Note: the PDK is modified. The flow below ran on ASAP7 with modified .lib files, in which the cells' delays, pin capacitances and power were randomly rescaled. The results are therefore not those of the original ASAP7. The other PDK files (.lef, .gds, wire RC) are unchanged.

<file path="src/rtl/pwm_multi_driver.sv">
// Multi-channel PWM generator: shared prescaled period counter, edge/center alignment,
// per-channel inversion, and duty updates committed only at period boundaries.
module pwm_multi_driver #(
  parameter int unsigned         CHANNELS  = 4,
  parameter int unsigned         WIDTH     = 13,
  parameter int unsigned         PERIOD    = 2000,
  parameter int unsigned         DIV       = 1000,
  parameter logic [CHANNELS-1:0] INVERT    = {CHANNELS{1'b0}},
  parameter logic [WIDTH-1:0]    DUTY_INIT = {WIDTH{1'b0}},
  localparam int unsigned        CH_W      = (CHANNELS > 1) ? $clog2(CHANNELS) : 1
) (
  input  logic                gen_clk,
  input  logic                i_rst_n,
  input  logic                i_en,
  input  logic                i_mode,
  input  logic                i_wr_valid,
  output logic                o_wr_ready,
  input  logic [CH_W-1:0]     i_wr_ch,
  input  logic [WIDTH-1:0]    i_wr_duty,
  output logic [CHANNELS-1:0] o_signal,
  output logic                o_period_start
);

  localparam int unsigned PRE_W = (DIV > 1) ? $clog2(DIV) : 1;

  localparam logic [PRE_W-1:0] PRE_ZERO = {PRE_W{1'b0}};
  localparam logic [PRE_W-1:0] PRE_ONE  = PRE_W'(1);
  localparam logic [PRE_W-1:0] PRE_LAST = PRE_W'(DIV - 1);
  localparam logic [WIDTH-1:0] CNT_ZERO = {WIDTH{1'b0}};
  localparam logic [WIDTH-1:0] CNT_ONE  = WIDTH'(1);
  localparam logic [WIDTH-1:0] CNT_LAST = WIDTH'(PERIOD - 1);
  localparam logic [WIDTH-1:0] PER_W    = WIDTH'(PERIOD);

  typedef enum logic {MODE_EDGE = 1'b0, MODE_CENTER = 1'b1} mode_e;
  typedef enum logic {PH_UP = 1'b0, PH_DOWN = 1'b1} phase_e;

  logic [PRE_W-1:0]    pre_q, pre_d;
  logic [WIDTH-1:0]    cnt_q, cnt_d;
  phase_e              phase_q, phase_d;
  mode_e               mode_q, mode_d;
  logic [WIDTH-1:0]    pend_q [CHANNELS];
  logic [WIDTH-1:0]    pend_d [CHANNELS];
  logic [WIDTH-1:0]    shad_q [CHANNELS];
  logic [WIDTH-1:0]    shad_d [CHANNELS];
  logic [WIDTH-1:0]    thr_s  [CHANNELS];
  logic [CHANNELS-1:0] raw_s;
  logic [CHANNELS-1:0] sig_q, sig_d;
  logic                ps_q, ps_d;
  logic                tick_s, at_end_s, boundary_s, ready_s, wr_fire_s;

  // Tick and period-boundary detection
  always_comb begin
    tick_s = i_en && (pre_q == PRE_LAST);
    if (mode_q == MODE_CENTER) begin
      at_end_s = (phase_q == PH_DOWN) && (cnt_q == CNT_ZERO);
    end else begin
      at_end_s = (cnt_q == CNT_LAST);
    end
    boundary_s = tick_s && at_end_s;
    // Ready drops on the commit cycle so a write never races the shadow update.
    ready_s    = i_rst_n && !boundary_s;
    wr_fire_s  = i_wr_valid && ready_s;
  end

  assign o_wr_ready = ready_s;

  // Prescaler, period counter, phase and active-mode next state
  always_comb begin
    pre_d   = pre_q;
    cnt_d   = cnt_q;
    phase_d = phase_q;
    mode_d  = mode_q;
    if (!i_en) begin
      pre_d   = PRE_ZERO;
      cnt_d   = CNT_ZERO;
      phase_d = PH_UP;
      mode_d  = mode_e'(i_mode);
    end else if (tick_s) begin
      pre_d = PRE_ZERO;
      if (boundary_s) begin
        cnt_d   = CNT_ZERO;
        phase_d = PH_UP;
        mode_d  = mode_e'(i_mode);
      end else if (mode_q == MODE_CENTER) begin
        // The top value is held for one extra tick while the phase turns around.
        if (phase_q == PH_UP) begin
          if (cnt_q == CNT_LAST) begin
            phase_d = PH_DOWN;
          end else begin
            cnt_d = cnt_q + CNT_ONE;
          end
        end else begin
          cnt_d = cnt_q - CNT_ONE;
        end
      end else begin
        cnt_d = cnt_q + CNT_ONE;
      end
    end else begin
      pre_d = pre_q + PRE_ONE;
    end
  end

  // Pending duty writes and shadow commit
  always_comb begin
    for (int i = 0; i < CHANNELS; i++) begin
      if (wr_fire_s && (i_wr_ch == CH_W'(i))) begin
        pend_d[i] = i_wr_duty;
      end else begin
        pend_d[i] = pend_q[i];
      end
      if (!i_en || boundary_s) begin
        shad_d[i] = pend_q[i];
      end else begin
        shad_d[i] = shad_q[i];
      end
    end
  end

  // Per-channel compare and output polarity
  always_comb begin
    for (int i = 0; i < CHANNELS; i++) begin
      if (shad_q[i] >= PER_W) begin
        thr_s[i] = CNT_ZERO;
      end else begin
        thr_s[i] = PER_W - shad_q[i];
      end
      if (mode_q == MODE_CENTER) begin
        raw_s[i] = (cnt_q >= thr_s[i]);
      end else begin
        raw_s[i] = (cnt_q < shad_q[i]);
      end
    end
    if (i_en) begin
      sig_d = raw_s ^ INVERT;
    end else begin
      sig_d = INVERT;
    end
    ps_d = boundary_s;
  end

  // State and output registers
  always_ff @(posedge gen_clk or negedge i_rst_n) begin
    if (!i_rst_n) begin
      pre_q   <= PRE_ZERO;
      cnt_q   <= CNT_ZERO;
      phase_q <= PH_UP;
      mode_q  <= MODE_EDGE;
      sig_q   <= INVERT;
      ps_q    <= 1'b0;
      for (int i = 0; i < CHANNELS; i++) begin
        pend_q[i] <= DUTY_INIT;
        shad_q[i] <= DUTY_INIT;
      end
    end else begin
      pre_q   <= pre_d;
      cnt_q   <= cnt_d;
      phase_q <= phase_d;
      mode_q  <= mode_d;
      sig_q   <= sig_d;
      ps_q    <= ps_d;
      for (int i = 0; i < CHANNELS; i++) begin
        pend_q[i] <= pend_d[i];
        shad_q[i] <= shad_d[i];
      end
    end
  end

  assign o_signal       = sig_q;
  assign o_period_start = ps_q;

endmodule

</file>
<file path="config.mk">
export PLATFORM = asap7
export DESIGN_NAME = pwm_multi_driver
export DESIGN_NICKNAME = d
export VERILOG_FILES = /design/src/rtl/pwm_multi_driver.sv
export SDC_FILE = /design/constraint.sdc
export NUM_CORES = 1
export LEC_CHECK = 0
export BC_NLDM_LIB_FILES = /design/modified/asap7sc7p5t_AO_RVT_FF_nldm_211120.lib /design/modified/asap7sc7p5t_INVBUF_RVT_FF_nldm_220122.lib /design/modified/asap7sc7p5t_OA_RVT_FF_nldm_211120.lib /design/modified/asap7sc7p5t_SIMPLE_RVT_FF_nldm_211120.lib /design/modified/asap7sc7p5t_SEQ_RVT_FF_nldm_220123.lib
export BUFFER_PORTS_ARGS = -buffer_cell BUFx2_ASAP7_75t_R
export CORE_ASPECT_RATIO = 1.4
export CORE_MARGIN = 1
export CORE_UTILIZATION = 50
export CORNER = BC
export DETAILED_ROUTE_END_ITERATION = 6
export PLACE_DENSITY = 0.77
export SETUP_SLACK_MARGIN = 20.0
export SYNTH_ARGS = -nofsm -noshare
export SYNTH_HDL_FRONTEND = slang
export SYNTH_SLANG_ARGS = --single-unit
export TNS_END_PERCENT = 100
</file>
<file path="constraint.sdc">
# times in ps, capacitances in fF
create_clock -name gen_clk -period 420 [get_ports gen_clk]
set_input_delay 84 -clock gen_clk [delete_from_list [all_inputs] [get_ports gen_clk]]
set_output_delay 84 -clock gen_clk [all_outputs]
set_load 0.5 [all_outputs]
</file>
<file path="asap7_excerpts/config.mk">
# Some lines of asap7/config.mk
# The design's config.mk overrides what is set with ?=.
export DONT_USE_CELLS          = *x1p*_ASAP7* *xp*_ASAP7*
export DONT_USE_CELLS          += SDF* ICG*
export IO_PLACER_H             ?= M4
export IO_PLACER_V             ?= M5
export PLACE_DENSITY ?= 0.60
export MIN_ROUTING_LAYER       ?= M2
export MIN_CLK_ROUTING_LAYER   ?= M4
export MAX_ROUTING_LAYER       ?= M7
</file>
<file path="asap7_excerpts/tech.lef">
# Some lines of asap7/lef/asap7_tech_1x_201209.lef
LAYER M1
  TYPE ROUTING ;
  DIRECTION VERTICAL ;
  PITCH 0.036 ;
  WIDTH 0.018 ;
END M1
LAYER M2
  TYPE ROUTING ;
  DIRECTION HORIZONTAL ;
  WIDTH 0.018 ;
  PITCH 0.045 0.036 ;
END M2
LAYER M3
  TYPE ROUTING ;
  DIRECTION VERTICAL ;
  PITCH 0.036 ;
  WIDTH 0.018 ;
END M3
LAYER M4
  TYPE ROUTING ;
  DIRECTION HORIZONTAL ;
  PITCH 0.048 ;
  WIDTH 0.024 ;
END M4
LAYER M5
  TYPE ROUTING ;
  DIRECTION VERTICAL ;
  PITCH 0.048 ;
  WIDTH 0.024 ;
END M5
LAYER M6
  TYPE ROUTING ;
  DIRECTION HORIZONTAL ;
  PITCH 0.064 ;
  WIDTH 0.032 ;
END M6
LAYER M7
  TYPE ROUTING ;
  DIRECTION VERTICAL ;
  PITCH 0.064 ;
  WIDTH 0.032 ;
  TYPE ROUTING ;
  DIRECTION VERTICAL ;
END M7
# Some lines of asap7/lef/asap7sc7p5t_28_R_1x_220121a.lef
SITE asap7sc7p5t
  CLASS CORE ;
  SIZE 0.054 BY 0.270 ;
END asap7sc7p5t
</file>
<file path="asap7_excerpts/setRC.tcl">
# Some lines of asap7/setRC.tcl
# kohm/um and fF/um, for estimates until the routed wires are extracted.
set_layer_rc -layer M2 -resistance 4.62311E-02 -capacitance 1.84542E-01
set_layer_rc -layer M3 -resistance 3.63251E-02 -capacitance 1.53955E-01
set_layer_rc -layer M4 -resistance 2.03083E-02 -capacitance 1.89434E-01
set_layer_rc -layer M5 -resistance 1.93005E-02 -capacitance 1.71593E-01
set_layer_rc -layer M6 -resistance 1.18619E-02 -capacitance 1.76146E-01
set_layer_rc -layer M7 -resistance 1.25311E-02 -capacitance 1.47030E-01
set_wire_rc -signal -resistance 3.23151E-02 -capacitance 1.73323E-01
set_wire_rc -clock -resistance 5.13971E-02 -capacitance 1.44549E-01
</file>
<file path="asap7_excerpts/modified/cells.lib">
/* Modified .lib (not the original ASAP7 values) */
/* An excerpt, not the whole library; the values are the modified ones that the flow read. It holds,
   for a selection of cell families, the type with the most total area after synthesis (run 1). Some
   cells of the worst setup path after synthesis (run 1) are included. Some of that path's arcs have
   their delay table, with only the index points near the path's slews and loads. Of an arc's
   conditions, only those that set its delay on the path are kept. Further tables are examples, with
   their first few index points only. All files have the units and conditions of the first. Other
   cells, attributes and tables are omitted. */
/* /design/modified/asap7sc7p5t_AO_RVT_FF_nldm_211120.lib (modified) */
library (asap7sc7p5t_AO_RVT_FF_nldm_211120) {
  delay_model : table_lookup;
  capacitive_load_unit (1,ff);
  leakage_power_unit : "1pW";
  time_unit : "1ps";
  voltage_unit : "1V";
  nom_voltage : 0.77;
  lu_table_template (delay_template_7x7_x1) {
    variable_1 : input_net_transition;
    variable_2 : total_output_net_capacitance;
  }
  power_lut_template (power_template_7x7_x1) {
    variable_1 : input_transition_time;
    variable_2 : total_output_net_capacitance;
  }
  cell (AO21x1_ASAP7_75t_R) {
    area : 0.08748;
    leakage_power () {
      value : 86.936;
    }
    pin (Y) {
      direction : output;
      function : "(A1 * A2) + (B)";
      internal_power () {
        related_pin : "B";
        when : "(!A1 * !A2)";
        rise_power (power_template_7x7_x1) {
          index_1 ("5, 10");
          index_2 ("0.72, 1.44");
          values ( \
            "0.154458, 0.161725", \
            "0.147042, 0.153021" \
          );
        }
      }
    }
    pin (A1) {
      direction : input;
      capacitance : 0.849411;
      rise_capacitance : 0.849411;
      fall_capacitance : 0.837888;
    }
    pin (A2) {
      direction : input;
      capacitance : 0.868817;
      rise_capacitance : 0.868817;
      fall_capacitance : 0.868581;
    }
    pin (B) {
      direction : input;
      capacitance : 0.869214;
      rise_capacitance : 0.858741;
      fall_capacitance : 0.869214;
    }
  }
  cell (AO32x1_ASAP7_75t_R) {
    area : 0.11664;
    pin (Y) {
      direction : output;
      function : "(A1 * A2 * A3) + (B1 * B2)";
      timing () {
        related_pin : "B1";
        timing_sense : positive_unate;
        timing_type : combinational;
        when : "(A1 * A2 * !A3 * B2)";
        cell_rise (delay_template_7x7_x1) {
          index_1 ("5, 10, 20");
          index_2 ("0.72, 1.44, 2.88");
          values ( \
            "14.6446, 17.0633, 21.101", \
            "15.9412, 18.3548, 22.3966", \
            "18.2627, 20.672, 24.7106" \
          );
        }
      }
    }
    pin (A1) {
      direction : input;
      capacitance : 0.761628;
      rise_capacitance : 0.754915;
      fall_capacitance : 0.761628;
    }
    pin (A2) {
      direction : input;
      capacitance : 0.64354;
      rise_capacitance : 0.64354;
      fall_capacitance : 0.638952;
    }
    pin (A3) {
      direction : input;
      capacitance : 0.708904;
      rise_capacitance : 0.708904;
      fall_capacitance : 0.70395;
    }
    pin (B1) {
      direction : input;
      capacitance : 0.665695;
      rise_capacitance : 0.664668;
      fall_capacitance : 0.665695;
    }
    pin (B2) {
      direction : input;
      capacitance : 0.607032;
      rise_capacitance : 0.607032;
      fall_capacitance : 0.599998;
    }
  }
}
/* /design/modified/asap7sc7p5t_INVBUF_RVT_FF_nldm_220122.lib (modified) */
library (asap7sc7p5t_INVBUF_RVT_FF_nldm_211120) {
  lu_table_template (delay_template_7x7_x1) {
    variable_1 : input_net_transition;
    variable_2 : total_output_net_capacitance;
  }
  cell (BUFx2_ASAP7_75t_R) {
    area : 0.0729;
    leakage_power () {
      value : 101.765;
    }
    pin (Y) {
      direction : output;
      function : "A";
    }
    pin (A) {
      direction : input;
      capacitance : 0.628976;
      rise_capacitance : 0.628976;
      fall_capacitance : 0.62861;
    }
  }
  cell (BUFx3_ASAP7_75t_R) {
    area : 0.08748;
    pin (Y) {
      direction : output;
      function : "A";
      timing () {
        related_pin : "A";
        timing_sense : positive_unate;
        timing_type : combinational;
        cell_fall (delay_template_7x7_x1) {
          index_1 ("20, 40");
          index_2 ("2.88, 5.76, 11.52");
          values ( \
            "17.3724, 19.9242, 24.4479", \
            "21.8019, 24.4669, 29.0796" \
          );
        }
      }
    }
    pin (A) {
      direction : input;
      capacitance : 0.755929;
      rise_capacitance : 0.755769;
      fall_capacitance : 0.755929;
    }
  }
  cell (INVx1_ASAP7_75t_R) {
    area : 0.04374;
    leakage_power () {
      value : 33.9208;
    }
    pin (Y) {
      direction : output;
      function : "!A";
      timing () {
        related_pin : "A";
        timing_sense : negative_unate;
        timing_type : combinational;
        cell_rise (delay_template_7x7_x1) {
          index_1 ("5, 10");
          index_2 ("0.72, 1.44, 2.88");
          values ( \
            "6.07471, 8.38454, 12.9075", \
            "7.80342, 10.3514, 14.8541" \
          );
        }
      }
    }
    pin (A) {
      direction : input;
      capacitance : 0.711065;
      rise_capacitance : 0.711025;
      fall_capacitance : 0.711065;
    }
  }
}
/* /design/modified/asap7sc7p5t_OA_RVT_FF_nldm_211120.lib (modified) */
library (asap7sc7p5t_OA_RVT_FF_nldm_211120) {
  lu_table_template (delay_template_7x7_x1) {
    variable_1 : input_net_transition;
    variable_2 : total_output_net_capacitance;
  }
  power_lut_template (power_template_7x7_x1) {
    variable_1 : input_transition_time;
    variable_2 : total_output_net_capacitance;
  }
  cell (OA21x2_ASAP7_75t_R) {
    area : 0.10206;
    leakage_power () {
      value : 99.4501;
    }
    pin (Y) {
      direction : output;
      function : "(A1 * B) + (A2 * B)";
      timing () {
        related_pin : "A1";
        timing_sense : positive_unate;
        timing_type : combinational;
        cell_rise (delay_template_7x7_x1) {
          index_1 ("5, 10, 20");
          index_2 ("1.44, 2.88");
          values ( \
            "14.0443, 16.3166", \
            "15.3566, 17.6295", \
            "17.8726, 20.1221" \
          );
        }
      }
      internal_power () {
        related_pin : "B";
        when : "(!A1 * A2)";
        rise_power (power_template_7x7_x1) {
          index_1 ("5, 10, 20");
          index_2 ("1.44, 2.88");
          values ( \
            "0.225522, 0.235959", \
            "0.219394, 0.229138", \
            "0.214454, 0.221427" \
          );
        }
      }
    }
    pin (A1) {
      direction : input;
      capacitance : 0.593623;
      rise_capacitance : 0.585715;
      fall_capacitance : 0.593623;
    }
    pin (A2) {
      direction : input;
      capacitance : 0.62255;
      rise_capacitance : 0.62255;
      fall_capacitance : 0.622484;
    }
    pin (B) {
      direction : input;
      capacitance : 0.610868;
      rise_capacitance : 0.610868;
      fall_capacitance : 0.604082;
    }
  }
}
/* /design/modified/asap7sc7p5t_SIMPLE_RVT_FF_nldm_211120.lib (modified) */
library (asap7sc7p5t_SIMPLE_RVT_FF_nldm_250407) {
  lu_table_template (delay_template_7x7) {
    variable_1 : input_net_transition;
    variable_2 : total_output_net_capacitance;
  }
  cell (AND2x2_ASAP7_75t_R) {
    area : 0.08748;
    pin (Y) {
      direction : output;
      function : "(A * B)";
      timing () {
        related_pin : "B";
        timing_sense : positive_unate;
        timing_type : combinational;
        cell_fall (delay_template_7x7) {
          index_1 ("5, 10, 20, 40");
          index_2 ("1.44, 2.88");
          values ( \
            "17.4117, 20.2157", \
            "19.4644, 22.2686", \
            "23.462, 26.2471", \
            "29.4745, 32.4357" \
          );
        }
      }
    }
    pin (A) {
      direction : input;
      capacitance : 0.565527;
      rise_capacitance : 0.565527;
      fall_capacitance : 0.554236;
    }
    pin (B) {
      direction : input;
      capacitance : 0.577011;
      rise_capacitance : 0.576139;
      fall_capacitance : 0.577011;
    }
  }
  cell (AND3x1_ASAP7_75t_R) {
    area : 0.08748;
    cell_leakage_power : 55.4548;
    leakage_power () {
      value : 55.4548;
    }
    pin (Y) {
      direction : output;
      function : "(A * B * C)";
    }
    pin (A) {
      direction : input;
      capacitance : 0.653322;
      rise_capacitance : 0.652422;
      fall_capacitance : 0.653322;
    }
    pin (B) {
      direction : input;
      capacitance : 0.612447;
      rise_capacitance : 0.612447;
      fall_capacitance : 0.601276;
    }
    pin (C) {
      direction : input;
      capacitance : 0.645417;
      rise_capacitance : 0.645417;
      fall_capacitance : 0.633478;
    }
  }
  cell (MAJx2_ASAP7_75t_R) {
    area : 0.13122;
    cell_leakage_power : 170.774;
    leakage_power () {
      value : 170.774;
    }
    pin (Y) {
      direction : output;
      function : "(A * B) + (A * C) + (B * C)";
      timing () {
        related_pin : "A";
        timing_sense : positive_unate;
        timing_type : combinational;
        cell_rise (delay_template_7x7) {
          index_1 ("5, 10");
          index_2 ("1.44, 2.88, 5.76");
          values ( \
            "17.5831, 20.3034, 24.9571", \
            "19.1113, 21.8274, 26.4698" \
          );
        }
      }
    }
    pin (A) {
      direction : input;
      capacitance : 0.620484;
      rise_capacitance : 0.620484;
      fall_capacitance : 0.620196;
    }
    pin (B) {
      direction : input;
      capacitance : 1.17566;
      rise_capacitance : 1.16527;
      fall_capacitance : 1.17566;
    }
    pin (C) {
      direction : input;
      capacitance : 1.01244;
      rise_capacitance : 1.01004;
      fall_capacitance : 1.01244;
    }
  }
  cell (NAND2x1_ASAP7_75t_R) {
    area : 0.08748;
    cell_leakage_power : 57.688;
    leakage_power () {
      value : 57.688;
    }
    pin (Y) {
      direction : output;
      function : "(!A) + (!B)";
      timing () {
        related_pin : "B";
        timing_sense : negative_unate;
        timing_type : combinational;
        cell_fall (delay_template_7x7) {
          index_1 ("5, 10, 20");
          index_2 ("1.44, 2.88, 5.76");
          values ( \
            "9.1213, 13.2022, 21.2534", \
            "11.1047, 15.2716, 23.3426", \
            "13.743, 19.0768, 27.5659" \
          );
        }
      }
    }
    pin (A) {
      direction : input;
      capacitance : 1.1653;
      rise_capacitance : 1.1653;
      fall_capacitance : 1.12893;
    }
    pin (B) {
      direction : input;
      capacitance : 1.16699;
      rise_capacitance : 1.16526;
      fall_capacitance : 1.16699;
    }
  }
  cell (NOR2x1_ASAP7_75t_R) {
    area : 0.08748;
    cell_leakage_power : 74.7728;
    leakage_power () {
      value : 74.7728;
    }
    pin (Y) {
      direction : output;
      function : "(!A * !B)";
    }
    pin (A) {
      direction : input;
      capacitance : 1.53611;
      rise_capacitance : 1.48438;
      fall_capacitance : 1.53611;
    }
    pin (B) {
      direction : input;
      capacitance : 1.55691;
      rise_capacitance : 1.55691;
      fall_capacitance : 1.55414;
    }
  }
  cell (NOR3x1_ASAP7_75t_R) {
    area : 0.16038;
    pin (Y) {
      direction : output;
      function : "(!A * !B * !C)";
      timing () {
        related_pin : "C";
        timing_sense : negative_unate;
        timing_type : combinational;
        cell_rise (delay_template_7x7) {
          index_1 ("20, 40, 80");
          index_2 ("0.72, 1.44, 2.88");
          values ( \
            "14.7693, 17.5638, 22.7764", \
            "17.2604, 20.4387, 26.2281", \
            "19.8913, 23.8755, 30.803" \
          );
        }
      }
    }
    pin (A) {
      direction : input;
      capacitance : 2.02367;
      rise_capacitance : 2.02367;
      fall_capacitance : 2.01703;
    }
    pin (B) {
      direction : input;
      capacitance : 1.96905;
      rise_capacitance : 1.89958;
      fall_capacitance : 1.96905;
    }
    pin (C) {
      direction : input;
      capacitance : 1.91365;
      rise_capacitance : 1.83662;
      fall_capacitance : 1.91365;
    }
  }
  cell (OR2x2_ASAP7_75t_R) {
    area : 0.08748;
    cell_leakage_power : 108.935;
    leakage_power () {
      value : 108.935;
    }
    pin (Y) {
      direction : output;
      function : "(A) + (B)";
    }
    pin (A) {
      direction : input;
      capacitance : 0.746355;
      rise_capacitance : 0.729964;
      fall_capacitance : 0.746355;
    }
    pin (B) {
      direction : input;
      capacitance : 0.743655;
      rise_capacitance : 0.743655;
      fall_capacitance : 0.742912;
    }
  }
  cell (OR4x1_ASAP7_75t_R) {
    area : 0.10206;
    pin (Y) {
      direction : output;
      function : "(A) + (B) + (C) + (D)";
      timing () {
        related_pin : "B";
        timing_sense : positive_unate;
        timing_type : combinational;
        cell_fall (delay_template_7x7) {
          index_1 ("40, 80, 160");
          index_2 ("1.44, 2.88, 5.76");
          values ( \
            "49.8109, 56.877, 68.7692", \
            "58.8976, 66.1403, 78.2738", \
            "74.3188, 81.8252, 94.1327" \
          );
        }
      }
    }
    pin (A) {
      direction : input;
      capacitance : 0.854009;
      rise_capacitance : 0.854009;
      fall_capacitance : 0.851994;
    }
    pin (B) {
      direction : input;
      capacitance : 0.797739;
      rise_capacitance : 0.782787;
      fall_capacitance : 0.797739;
    }
    pin (C) {
      direction : input;
      capacitance : 0.796034;
      rise_capacitance : 0.779566;
      fall_capacitance : 0.796034;
    }
    pin (D) {
      direction : input;
      capacitance : 0.819576;
      rise_capacitance : 0.801671;
      fall_capacitance : 0.819576;
    }
  }
  cell (TIEHIx1_ASAP7_75t_R) {
    area : 0.04374;
    cell_leakage_power : 0.916737;
    leakage_power () {
      value : 0.916737;
    }
    pin (H) {
      direction : output;
      function : "1";
    }
  }
  cell (XNOR2x2_ASAP7_75t_R) {
    area : 0.16038;
    cell_leakage_power : 132.754;
    leakage_power () {
      value : 132.754;
    }
    pin (Y) {
      direction : output;
      function : "(A * B) + (!A * !B)";
      timing () {
        related_pin : "A";
        timing_sense : non_unate;
        timing_type : combinational;
        cell_rise (delay_template_7x7) {
          index_1 ("5, 10");
          index_2 ("1.44, 2.88");
          values ( \
            "22.6015, 25.0729", \
            "23.8609, 26.3382" \
          );
        }
      }
    }
    pin (A) {
      direction : input;
      capacitance : 1.53678;
      rise_capacitance : 1.52768;
      fall_capacitance : 1.53678;
    }
    pin (B) {
      direction : input;
      capacitance : 1.44036;
      rise_capacitance : 1.44036;
      fall_capacitance : 1.30387;
    }
  }
}
/* /design/modified/asap7sc7p5t_SEQ_RVT_FF_nldm_220123.lib (modified) */
library (asap7sc7p5t_SEQ_RVT_FF_nldm_220123) {
  lu_table_template (delay_template_7x7) {
    variable_1 : input_net_transition;
    variable_2 : total_output_net_capacitance;
  }
  power_lut_template (passive_power_template_7x1) {
    variable_1 : input_transition_time;
  }
  cell (DFFASRHQNx1_ASAP7_75t_R) {
    area : 0.37908;
    leakage_power () {
      value : 160.164;
    }
    pin (QN) {
      direction : output;
      function : "IQN";
      timing () {
        related_pin : "CLK";
        timing_sense : non_unate;
        timing_type : rising_edge;
        cell_fall (delay_template_7x7) {
          index_1 ("5, 10, 20");
          index_2 ("2.88, 5.76");
          values ( \
            "54.7052, 65.9762", \
            "56.5046, 67.7721", \
            "59.7859, 71.0541" \
          );
        }
      }
    }
    pin (CLK) {
      direction : input;
      capacitance : 0.49812;
      rise_capacitance : 0.49812;
      fall_capacitance : 0.497928;
      internal_power () {
        when : "(!D * !RESETN * !SETN * !QN)";
        rise_power (passive_power_template_7x1) {
          index_1 ("5, 10");
          values ( \
            "0.43485, 0.428558" \
          );
        }
      }
    }
    pin (D) {
      direction : input;
      capacitance : 0.617195;
      rise_capacitance : 0.617195;
      fall_capacitance : 0.614306;
    }
    pin (RESETN) {
      direction : input;
      capacitance : 0.79488;
      rise_capacitance : 0.79488;
      fall_capacitance : 0.7923;
    }
    pin (SETN) {
      direction : input;
      capacitance : 1.15282;
      rise_capacitance : 1.15049;
      fall_capacitance : 1.15282;
    }
    ff (IQN,IQNN) {
      clear : "!SETN";
      clocked_on : "CLK";
      next_state : "!D";
      preset : "!RESETN";
    }
  }
}
</file>
Results with the modified .lib:
After elaboration in Yosys (flattened, before gate mapping). Cells that the tools add are included.

Flip-flop bits (word level): 134. Input port bits: 20. Output and inout port bits: 6. Logic and storage cells: 86.

Add/sub/neg operators: 7. Magnitude comparators: 12. Eq/ne operators: 9. Muxes and demuxes: 27. Reduce and logical (&&, ||, !) cells: 17.

Operators by type and width (number): $mux 13 (10); $ge 13x11->1 const B (4); $ge 13x13->1 (4); $lt 13x13->1 (4); $sub 11x13->13 const A (4); $mux 10 (2); $mux 1 (14); $add 13x1->13 const B (1); $eq 13x11->1 const B (1); $logic_not 13->1 (1); $sub 13x1->13 const B (1); $add 10x1->10 const B (1); $eq 10x10->1 const B (1); $logic_and 1x1->1 (9); $reduce_and 2->1 (3); $ne 5x5->1 const B (1); $eq 2x2->1 const B (2); $mux 4 (1); $ne 2x1->1 const B (2); $ne 3x1->1 const B (1); $eq 2x1->1 const B (1); $logic_not 1->1 (2); $logic_not 2->1 (1); $logic_or 1x1->1 (1).

Depth between registers and ports, before layout. Gate-level depths: netlist (run 1).

Depth in word-level cells: 8. Depth in mapped cells: 12. Gate-level depth less buffers: 8.

Worst setup path before layout (run 1). OpenSTA, ideal clock, no wires.

Path type: flip-flop to output port. From: register cnt_q[3]. To: output o_wr_ready. Arrival time: 273.4 ps. Data required time: 336.0 ps. Slack: 62.6 ps. Cell stages (with the launch flop): 9. Path buffers: 2. Cell sequence: DFFASRHQNx1 -> OR4x1 -> NOR3x1 -> AND5x1 -> AO32x1 -> NAND2x1 -> BUFx3 -> BUFx2 -> AND2x2.

Cells in the longest elaborated chain, start to end: 6. Elaborated cells between the ends (all ways): 7. Classes of those cells: eq/ne (1); mux (1); reduce/logical (5).

Ends and longest elaborated chain: start, declared (line 38) `logic [WIDTH-1:0] cnt_q, cnt_d;`; start signal, assigned (line 156) `cnt_q <= cnt_d;`; $logic_not 13->1 (line 55) `at_end_s = (phase_q == PH_DOWN) && (cnt_q == CNT_ZERO);`; $logic_and 1x1->1 (line 55); $mux 1 (*) (line 54) `if (mode_q == MODE_CENTER) begin`; $logic_and 1x1->1 (*) (line 59) `boundary_s = tick_s && at_end_s;`; $logic_not 1->1 (*) (line 61) `ready_s = i_rst_n && !boundary_s;`; $logic_and 1x1->1 (*) (line 61); end, declared (line 17) `output logic o_wr_ready,`.

Every way passes the cells marked *; elsewhere a longest branch is shown, timed or not.

Worst setup path in the final report (run 1).
From: register cnt_q[0]. To: output o_wr_ready.

The elaborated chain is that of the path after synthesis.

Use of the excerpt's cells after synthesis (run 1).
Instances and area: DFFASRHQNx1 (number 134, total area 50.797 um^2); AO21x1 (number 82, total area 7.173 um^2); OA21x2 (number 62, total area 6.328 um^2); NOR2x1 (number 68, total area 5.949 um^2); AND3x1 (number 65, total area 5.686 um^2); XNOR2x2 (number 32, total area 5.132 um^2); BUFx2 (number 70, total area 5.103 um^2); NAND2x1 (number 54, total area 4.724 um^2); AND2x2 (number 38, total area 3.324 um^2); INVx1 (number 51, total area 2.231 um^2); OR2x2 (number 25, total area 2.187 um^2); MAJx2 (number 13, total area 1.706 um^2); OR4x1 (number 15, total area 1.531 um^2); AO32x1 (number 13, total area 1.516 um^2); BUFx3 (number 6, total area 0.525 um^2); NOR3x1 (number 3, total area 0.481 um^2); TIEHIx1 (number 1, total area 0.044 um^2); other types (25) (number 200, total area 25.355 um^2); total (number 932, total area 129.791 um^2).

Worst setup path after synthesis (run 1), arc by arc. OpenSTA, ideal clock, no wires.

Path type: flip-flop to output port. Launch clock arrival: 0.0 ps.

Arc by arc: DFFASRHQNx1 (pins CLK -> QN, edges rise -> fall, input slew 0.0 ps, fanout 7, output load 4.57 fF, arc delay 59.5 ps, arrival at the output 59.5 ps); OR4x1 (pins B -> Y, edges fall -> fall, input slew 40.8 ps, fanout 3, output load 3.50 fF, arc delay 59.6 ps, arrival at the output 119.1 ps); NOR3x1 (pins C -> Y, edges fall -> rise, input slew 35.8 ps, fanout 2, output load 0.94 fF, arc delay 17.7 ps, arrival at the output 136.8 ps); AND5x1 (pins D -> Y, edges rise -> rise, input slew 22.5 ps, fanout 1, output load 0.66 fF, arc delay 39.0 ps, arrival at the output 175.8 ps); AO32x1 (pins B1 -> Y, edges rise -> rise, input slew 15.6 ps, fanout 2, output load 2.03 fF, arc delay 21.3 ps, arrival at the output 197.1 ps); NAND2x1 (pins B -> Y, edges rise -> fall, input slew 15.6 ps, fanout 3, output load 1.85 fF, arc delay 14.0 ps, arrival at the output 211.1 ps); BUFx3 (pins A -> Y, edges fall -> fall, input slew 20.6 ps, fanout 10, output load 6.09 fF, arc delay 20.3 ps, arrival at the output 231.4 ps); BUFx2 (pins A -> Y, edges fall -> fall, input slew 12.7 ps, fanout 10, output load 6.36 fF, arc delay 21.3 ps, arrival at the output 252.7 ps); AND2x2 (pins B -> Y, edges fall -> fall, input slew 17.6 ps, fanout 1, output load 0.50 fF, arc delay 20.7 ps, arrival at the output 273.4 ps).

Arrival time: 273.4 ps. Data required time: 336.0 ps. Slack: 62.6 ps.

Results with the modified .lib:
==> results of run 1 <==
-- placed cells by master, fill, tap and decap left out, types with 3 or more instances in the layout --
master,count
DFFASRHQNx1,134
TIEHIx1,134
AO21x1,81
NOR2x1,68
AND3x1,65
OA21x2,62
NAND2x1,53
INVx1,51
AOI21x1,43
AND2x2,37
BUFx3,37
XNOR2x2,32
OR2x2,25
BUFx2,25
OR3x1,24
OA211x2,24
AO221x1,16
BUFx10,16
OR4x1,15
OAI21x1,15
MAJx2,13
AO32x1,13
AND4x1,12
AND5x1,10
AO22x1,7
XOR2x2,6
OA22x2,6
OAI22x1,5
AO222x2,4
NAND3x1,4
NOR3x1,3
AOI211x1,3
OR5x1,3
AOI221x1,3
INVx3,3
BUFx24,3
INVx5,3
-- where the power goes --
group          internal [mW]  switching [mW]  total (mW)
logic                  0.314           0.233       0.547
registers              0.645           0.137       0.782
clock network          0.429           0.218       0.647
-- metal layers --
layer  wire length [um]  vias to the layer above
M7                    0                        -
M6                    0                        0
M5                   48                        0
M4                  216                       34
M3                 1480                      494
M2                  899                     5261
M1                    -                     3442
-- worst max path at each step --
stage	depth (start not counted)	from	slack [ps]	end
final	7	cnt_q[0]$_DFFE_PN0P_	26	o_wr_ready
after global routing	7	cnt_q[0]$_DFFE_PN0P_	18	o_wr_ready
after CTS	8	cnt_q[2]$_DFFE_PN0P_	21	o_wr_ready
after detailed placement	9	cnt_q[3]$_DFFE_PN0P_	40	pend_q[40]$_DFFE_PN0P_
after global placement	9	cnt_q[3]$_DFFE_PN0P_	43	pend_q[40]$_DFFE_PN0P_
after floorplan	8	cnt_q[3]$_DFFE_PN0P_	63	o_wr_ready
-- sequential cells by signal (all words and copies together), names as in the netlist --
signal and cells:
cnt_q 13, pend_q 52, mode_q 1, o_period_start 1, phase_q 1, o_signal 4, shad_q 52, pre_q 10
-- cell families (layout without fill, tap and decap cells) --
kind of cell | after synthesis | in the layout | share of synthesized area, %
buf+inv | 131 | 145 | 6.50
simple gates | 322 | 322 | 22.7
xor+xnor | 38 | 38 | 4.70
other cells | 1 | 134 | 0.0337
compound gates | 293 | 293 | 25.6
fa+ha+maj | 13 | 13 | 1.31
flops | 134 | 134 | 39.1
-- worst reg2reg max path, stage by stage, from the launching register on --
cell and delay, ps:
DFFASRHQNx1 57, OR4x1 56, NOR3x1 19, AND5x1 41, AO32x1 25, NAND2x2 15, BUFx3 16, BUFx3 15
BUFx3 23, AND2x2 44, NAND2x1 22, OA21x2 17
-- area by class of cell --
cell class | instances | area [um2]
clock buffers | 23 | 5.06
clock inverters | 9 | 0.816
fillers | 1301 | 111
inverters | 51 | 2.23
multi-input cells | 666 | 70.6
flip-flops and latches | 134 | 50.8
well taps | 140 | 4.08
tie cells | 134 | 5.86
repair buffers | 62 | 5.21
-- through the flow --
step | worst slack (ps) | std cells | hold slack [ps]
floorplan | 62.6 | 1065 | 47.4
global placement | 43.2 | 1180 | 48.4
detailed placement | 40.1 | 1180 | 48.7
CTS | 21.2 | 1217 | 24.9
global route | 18.4 | 1219 | 21.0
finish | 26.2 | 1219 | 21.3
-- timing repair --
action / 4_1_cts / 5_1_grt
pin swaps: 4 / 4
setup endpoints to repair: 1 / 1
setup buffers: 5 / 2
gates resized for setup: 4 / 1
-- synthesized netlist by cell type, types with 4 or more instances --
cell type,number,share of area [%]
AO22x1,7,0.71
XNOR2x2,32,4.0
DFFASRHQNx1,134,39
AOI21x1,43,3.9
AND3x1,65,4.4
NAND3x1,4,0.49
OAI22x1,5,0.56
MAJx2,13,1.3
OA22x2,6,0.67
OA211x2,24,2.2
OAI21x1,15,1.3
AO221x1,16,1.8
AO21x1,82,5.5
AND4x1,12,0.94
NAND2x1,54,3.6
BUFx2,70,3.9
AO222x2,4,0.54
AND2x2,38,2.6
INVx1,51,1.7
XOR2x2,6,0.74
NOR2x1,68,4.6
OR4x1,15,1.2
AO32x1,13,1.2
AND5x1,10,0.90
BUFx3,6,0.40
OR2x2,25,1.7
BUFx6f,4,0.45
OA21x2,62,4.9
OR3x1,24,1.6
==> metrics.cfg, run 1 <==
[critical_path]
rr_startpoint=cnt_q[0]$_DFFE_PN0P_
path_buf_inv=1
worstRegToRegCells=11
crit_chain=OR4x1, NOR3x1, AND5x1, AO32x1, NAND2x2, AND2x4, BUFx3
r2r-end=shad_q[40]$_DFFE_PN0P_
worstSetupStartpointType=flop
crit_slowest_cell=DFFASRHQNx1
worstPathMaxFanout=3
critPathKind=flop to output pin
r2r_slack_ps=53
critical_path.top_delay_family=simple AND/OR/NAND/NOR gates
cp_data_required_time_ps=336
worstPathArrival_ps=310
cp-end-kind=output pin
slowest_delay_ps=57

[pwr]
peakVddDrop_mv=5.57
p_per_area_mw_per_mm2=13700
power.total_mw=1.98
leakage_nw=77.3

[clocking]
htree_levels=4
clk_pin_slew_ps=11
cts_tree=done
clk_latency_ps=62
clock-root-buffer=BUFx4
ctsHoldBuffers=0
cts_made_buffers=17
clock_sinks=134
cts_max_path_buffers=2

[die]
die_area_um2=329
rows=70
initial_core_util_pct=50.7
die_w_um=15.6
die_y_um=21.1
pin_count=26
core-area_um2=256

[global_routing]
m3_usage_pct=22.9
grt.busiest_layer=M3
grtUsagem2_pct=21.1
gr-usage-all-layers_pct=10.0
grt_pass1_wl_um=4200
grt_pass1_vias=8286
overflow=0
grt_start_max_net_pins=58
grt_use_m4_pct=2.05

[sta]
relSlewSlack_pct=56.4
setup_viol=0
rsz0062_at_grt=yes
hold_violations=0
finalClockSkew_ps=4.18
slew_violations=0
worstMarginPinSlew_ps=139
finalSetupTns_ps=0
min_period_over_period_pct=93.8
fin_crit_ps=394
fmax_mhz=2540

[drt]
wirelength_um=2640
drt-pass1-iter-count=4
drtAntennaViolNets=0
vias=9231
vias_per_cell=7.57
wire_per_inst_um=2.17
drtIter0Drc=296
drc=0

[final_layout]
synthToLayoutAreaGrowth_pct=11.5
nets=1086
drive_above_1_share_pct=29.2
insertedDiodeCount=0
fin_area_um2=145
utilization_pct=56.5

[yosys]
ys_ff_latch=134
ys_async_sr_fraction_pct=100
yosysSeqAreaShare_pct=39.1
ys_warn_count=1
syn_inst=932
synth_area_um2=130
ys_types=42
synth.avg_cell_area_um2=0.139
synth_flop_cell=DFFASRHQNx1

[placement]
dp_hpwl_um=1910
postPlaceCellArea_um2=138
place.gp.congestion=0.572
port_buffers=25

[flow_run]
cap_violations=0

[hold_path]
min_path_type=input port to asynchronous set/reset pin

[status]
status=completed

No activity file was read; power rests on OpenSTA's default activity.
==> inputs of run 2 (changes only) <==
--- a/config.mk
+++ b/config.mk
@@ -9,10 +9,10 @@
 export BUFFER_PORTS_ARGS = -buffer_cell BUFx2_ASAP7_75t_R
 export CORE_ASPECT_RATIO = 1.4
 export CORE_MARGIN = 1
-export CORE_UTILIZATION = 50
+export CORE_UTILIZATION = 45
 export CORNER = BC
 export DETAILED_ROUTE_END_ITERATION = 6
-export PLACE_DENSITY = 0.77
+export PLACE_DENSITY = 0.72
 export SETUP_SLACK_MARGIN = 20.0
 export SYNTH_ARGS = -nofsm -noshare
 export SYNTH_HDL_FRONTEND = slang
Results with the modified .lib:
==> run 2 against run 1 <==
Sequential power grew 0.5%; power down 1.5%; count of clock-buffer cells in the layout stayed put; register-to-register slack got worse by 7 ps; first-iteration DRC count down 24%; clock power down 4.8%; global-route usage shrank 0.79 points; critical path type unchanged; largest power group unchanged.
==> metrics.cfg, run 2 (synthesized netlist as in run 1, its figures left out) <==
[sta]
hold_violations=0  ; unchanged
fmax_mhz=2510  ; was 2540 MHz
finalClockSkew_ps=5.20  ; was 4.18 ps
fin_hold_ws_ps=22.2  ; was 21.3 ps
setup_viol=0  ; unchanged
slew_violations=0  ; unchanged
relSlewSlack_pct=44.5  ; was 56.4%
worstMarginPinSlew_ps=178  ; was 139 ps
min_period_over_period_pct=94.9  ; was 93.8%
rsz0062_at_grt=yes  ; unchanged
finalSetupTns_ps=0  ; unchanged
fin_crit_ps=398  ; was 394 ps

[die]
die_y_um=22.1  ; was 21.1 um
die_area_um2=361  ; was 329 um2
core-area_um2=286  ; was 256 um2
pin_count=26  ; unchanged
initial_core_util_pct=45.4  ; was 50.7%
die_w_um=16.4  ; was 15.6 um
rows=74  ; was 70

[clocking]
cts_made_buffers=17  ; unchanged
cts_tree=done  ; unchanged
clk_latency_ps=62  ; about the same
ctsHoldBuffers=0  ; unchanged
cts_max_path_buffers=2  ; unchanged
clk_pin_slew_ps=11  ; about the same
htree_levels=4  ; unchanged
clock_sinks=134  ; unchanged
clock-root-buffer=BUFx4  ; unchanged

[critical_path]
crit_top_cell=BUFx3
crit_slowest_cell=DFFASRHQNx1  ; unchanged
cp_data_required_time_ps=336  ; about the same
r2r-end=cnt_q[2]$_DFFE_PN0P_  ; was shad_q[40]$_DFFE_PN0P_
r2r_slack_ps=46  ; was 53 ps
crit_chain=BUFx3, OR4x1, NOR3x1, AND5x1, AO32x1, NAND2x2, AND2x4, BUFx3  ; was OR4x1, NOR3x1, AND5x1, AO32x1, NAND2x2, AND2x4, BUFx3
rr_startpoint=cnt_q[1]$_DFFE_PN0P_  ; was cnt_q[0]$_DFFE_PN0P_
worstRegToRegCells=10  ; was 11
path_buf_inv=2  ; was 1
cp-end-kind=output pin  ; unchanged
cp_num_cells=8  ; was 7
slowest_delay_ps=54  ; was 57 ps
cp-startpoint=cnt_q[1]$_DFFE_PN0P_  ; was cnt_q[0]$_DFFE_PN0P_
critPathKind=flop to output pin  ; unchanged
critical_path.top_delay_family=simple AND/OR/NAND/NOR gates  ; unchanged
crit_end=o_wr_ready  ; unchanged
worstPathMaxFanout=2  ; was 3
worstPathArrival_ps=314  ; was 310 ps
worstSetupStartpointType=flop  ; unchanged

[global_routing]
grt_pass1_wl_um=4220  ; was 4200 um
grt_start_max_net_pins=65  ; was 58
overflow=0  ; unchanged
grt_pass1_vias=8113  ; was 8,286
gr-usage-all-layers_pct=9.21  ; was 10.0%

[drt]
vias=9084  ; was 9,231
drt-pass1-iter-count=5  ; was 4
wirelength_um=2670  ; was 2640 um
wl_m4_um=183  ; was 216 um
wl_m2_um=933  ; was 899 um
drtIter0Drc=225  ; was 296
vias_per_cell=7.40  ; was 7.57
drc=0  ; unchanged
wire_per_inst_um=2.18  ; was 2.17 um
wl_m3_um=1500  ; was 1480 um
drtAntennaViolNets=0  ; unchanged

[final_layout]
nets=1088  ; was 1,086
utilization_pct=50.8  ; was 56.5%
drive_above_1_share_pct=29.5  ; was 29.2%
final_cell_mix=DFFASRHQNx1 (134), TIEHIx1 (134), AO21x1 (81), NOR2x1 (68), AND3x1 (64)  ; was DFFASRHQNx1 (134), TIEHIx1 (134), AO21x1 (81), NOR2x1 (68), AND3x1 (65)
insertedDiodeCount=0  ; unchanged
synthToLayoutAreaGrowth_pct=11.8  ; was 11.5%
reg_top3=pend_q: 52 flops, shad_q: 52 flops, cnt_q: 13 flops  ; unchanged

[pwr]
p_per_area_mw_per_mm2=13400  ; was 13,700 mW/mm2
power.total_mw=1.95  ; was 1.98 mW
peakVddDrop_mv=5.00  ; was 5.57 mV
leakage_nw=77.5  ; was 77.3 nW

[status]
status=completed  ; unchanged

[placement]
port_buffers=25  ; unchanged
place.gp.congestion=0.595  ; was 0.572
dp_hpwl_um=1980  ; was 1910 um

[hold_path]
min_path_type=input port to asynchronous set/reset pin  ; unchanged

[flow_run]
cap_violations=0  ; unchanged

## run 2: layout make-up
cell class                      instances  area [um2]
Sequential cell                       134        50.8
Inverter                               51        2.23
Clock buffer                           23        4.90
Multi-Input combinational cell        666        70.9
Clock inverter                          8       0.656
Timing Repair Buffer                   64        5.44
Tap cell                              148        4.32
Fill cell                            1492         141
Tie cell                              134        5.86
## run 2: how the worst min path moves through the flow
stage	from	endpoint	depth (start not counted)
5_1_grt	i_rst_n	pend_q[24]$_DFFE_PN0P_	1
6_report	i_rst_n	pend_q[24]$_DFFE_PN0P_	1
3_3_place_gp	pend_q[18]$_DFFE_PN0P_	shad_q[18]$_DFFE_PN0P_	1
2_1_floorplan	pend_q[0]$_DFFE_PN0P_	shad_q[0]$_DFFE_PN0P_	1
3_5_place_dp	pend_q[18]$_DFFE_PN0P_	shad_q[18]$_DFFE_PN0P_	1
4_1_cts	i_rst_n	pend_q[24]$_DFFE_PN0P_	1
## run 2: worst reg2reg max path, stage by stage, from the launching register on
cell and delay [ps]:
DFFASRHQNx1 54, BUFx3 18, OR4x1 47, BUFx3 21, OR3x1 36, OR5x1 55, INVx1 15, AOI21x1 39
OA21x2 31, XNOR2x2 22, AND2x2 18
## run 2: timing repair
| item | 4_1_cts | 5_1_grt |
|---|---|---|
| resized for setup | 8 | 2 |
| endpoints found under the setup margin | 1 | 1 |
| setup buffers | 7 | 0 |
| pin swaps | 5 | 2 |
## run 2: power breakdown
group / internal (mW) / switching (mW) / leakage, nW / total, mW
sequential: 0.646 / 0.141 / 13.0 / 0.786
combinational: 0.315 / 0.230 / 58.5 / 0.545
clock: 0.408 / 0.207 / 5.99 / 0.616
## run 2: stage by stage
stage / std cells / instance area, um2 / worst slack [ps]
after floorplan: 1065 / 136 / 62.6
after global placement: 1190 / 138 / 46.3
after detailed placement: 1190 / 138 / 43.2
after CTS: 1228 / 145 / 18.2
after global routing: 1228 / 145 / 12.9
final: 1228 / 145 / 21.5
## run 2: layer usage
layer  up-vias  part of all wire (%)  GRT usage (%)
M1        3445                     -              -
M2        5194                    35           19.3
M3         402                    56           20.8
M4          43                   6.8           2.10
M5           0                   2.2           2.37
M6           0                     0              0
M7           -                     0              0
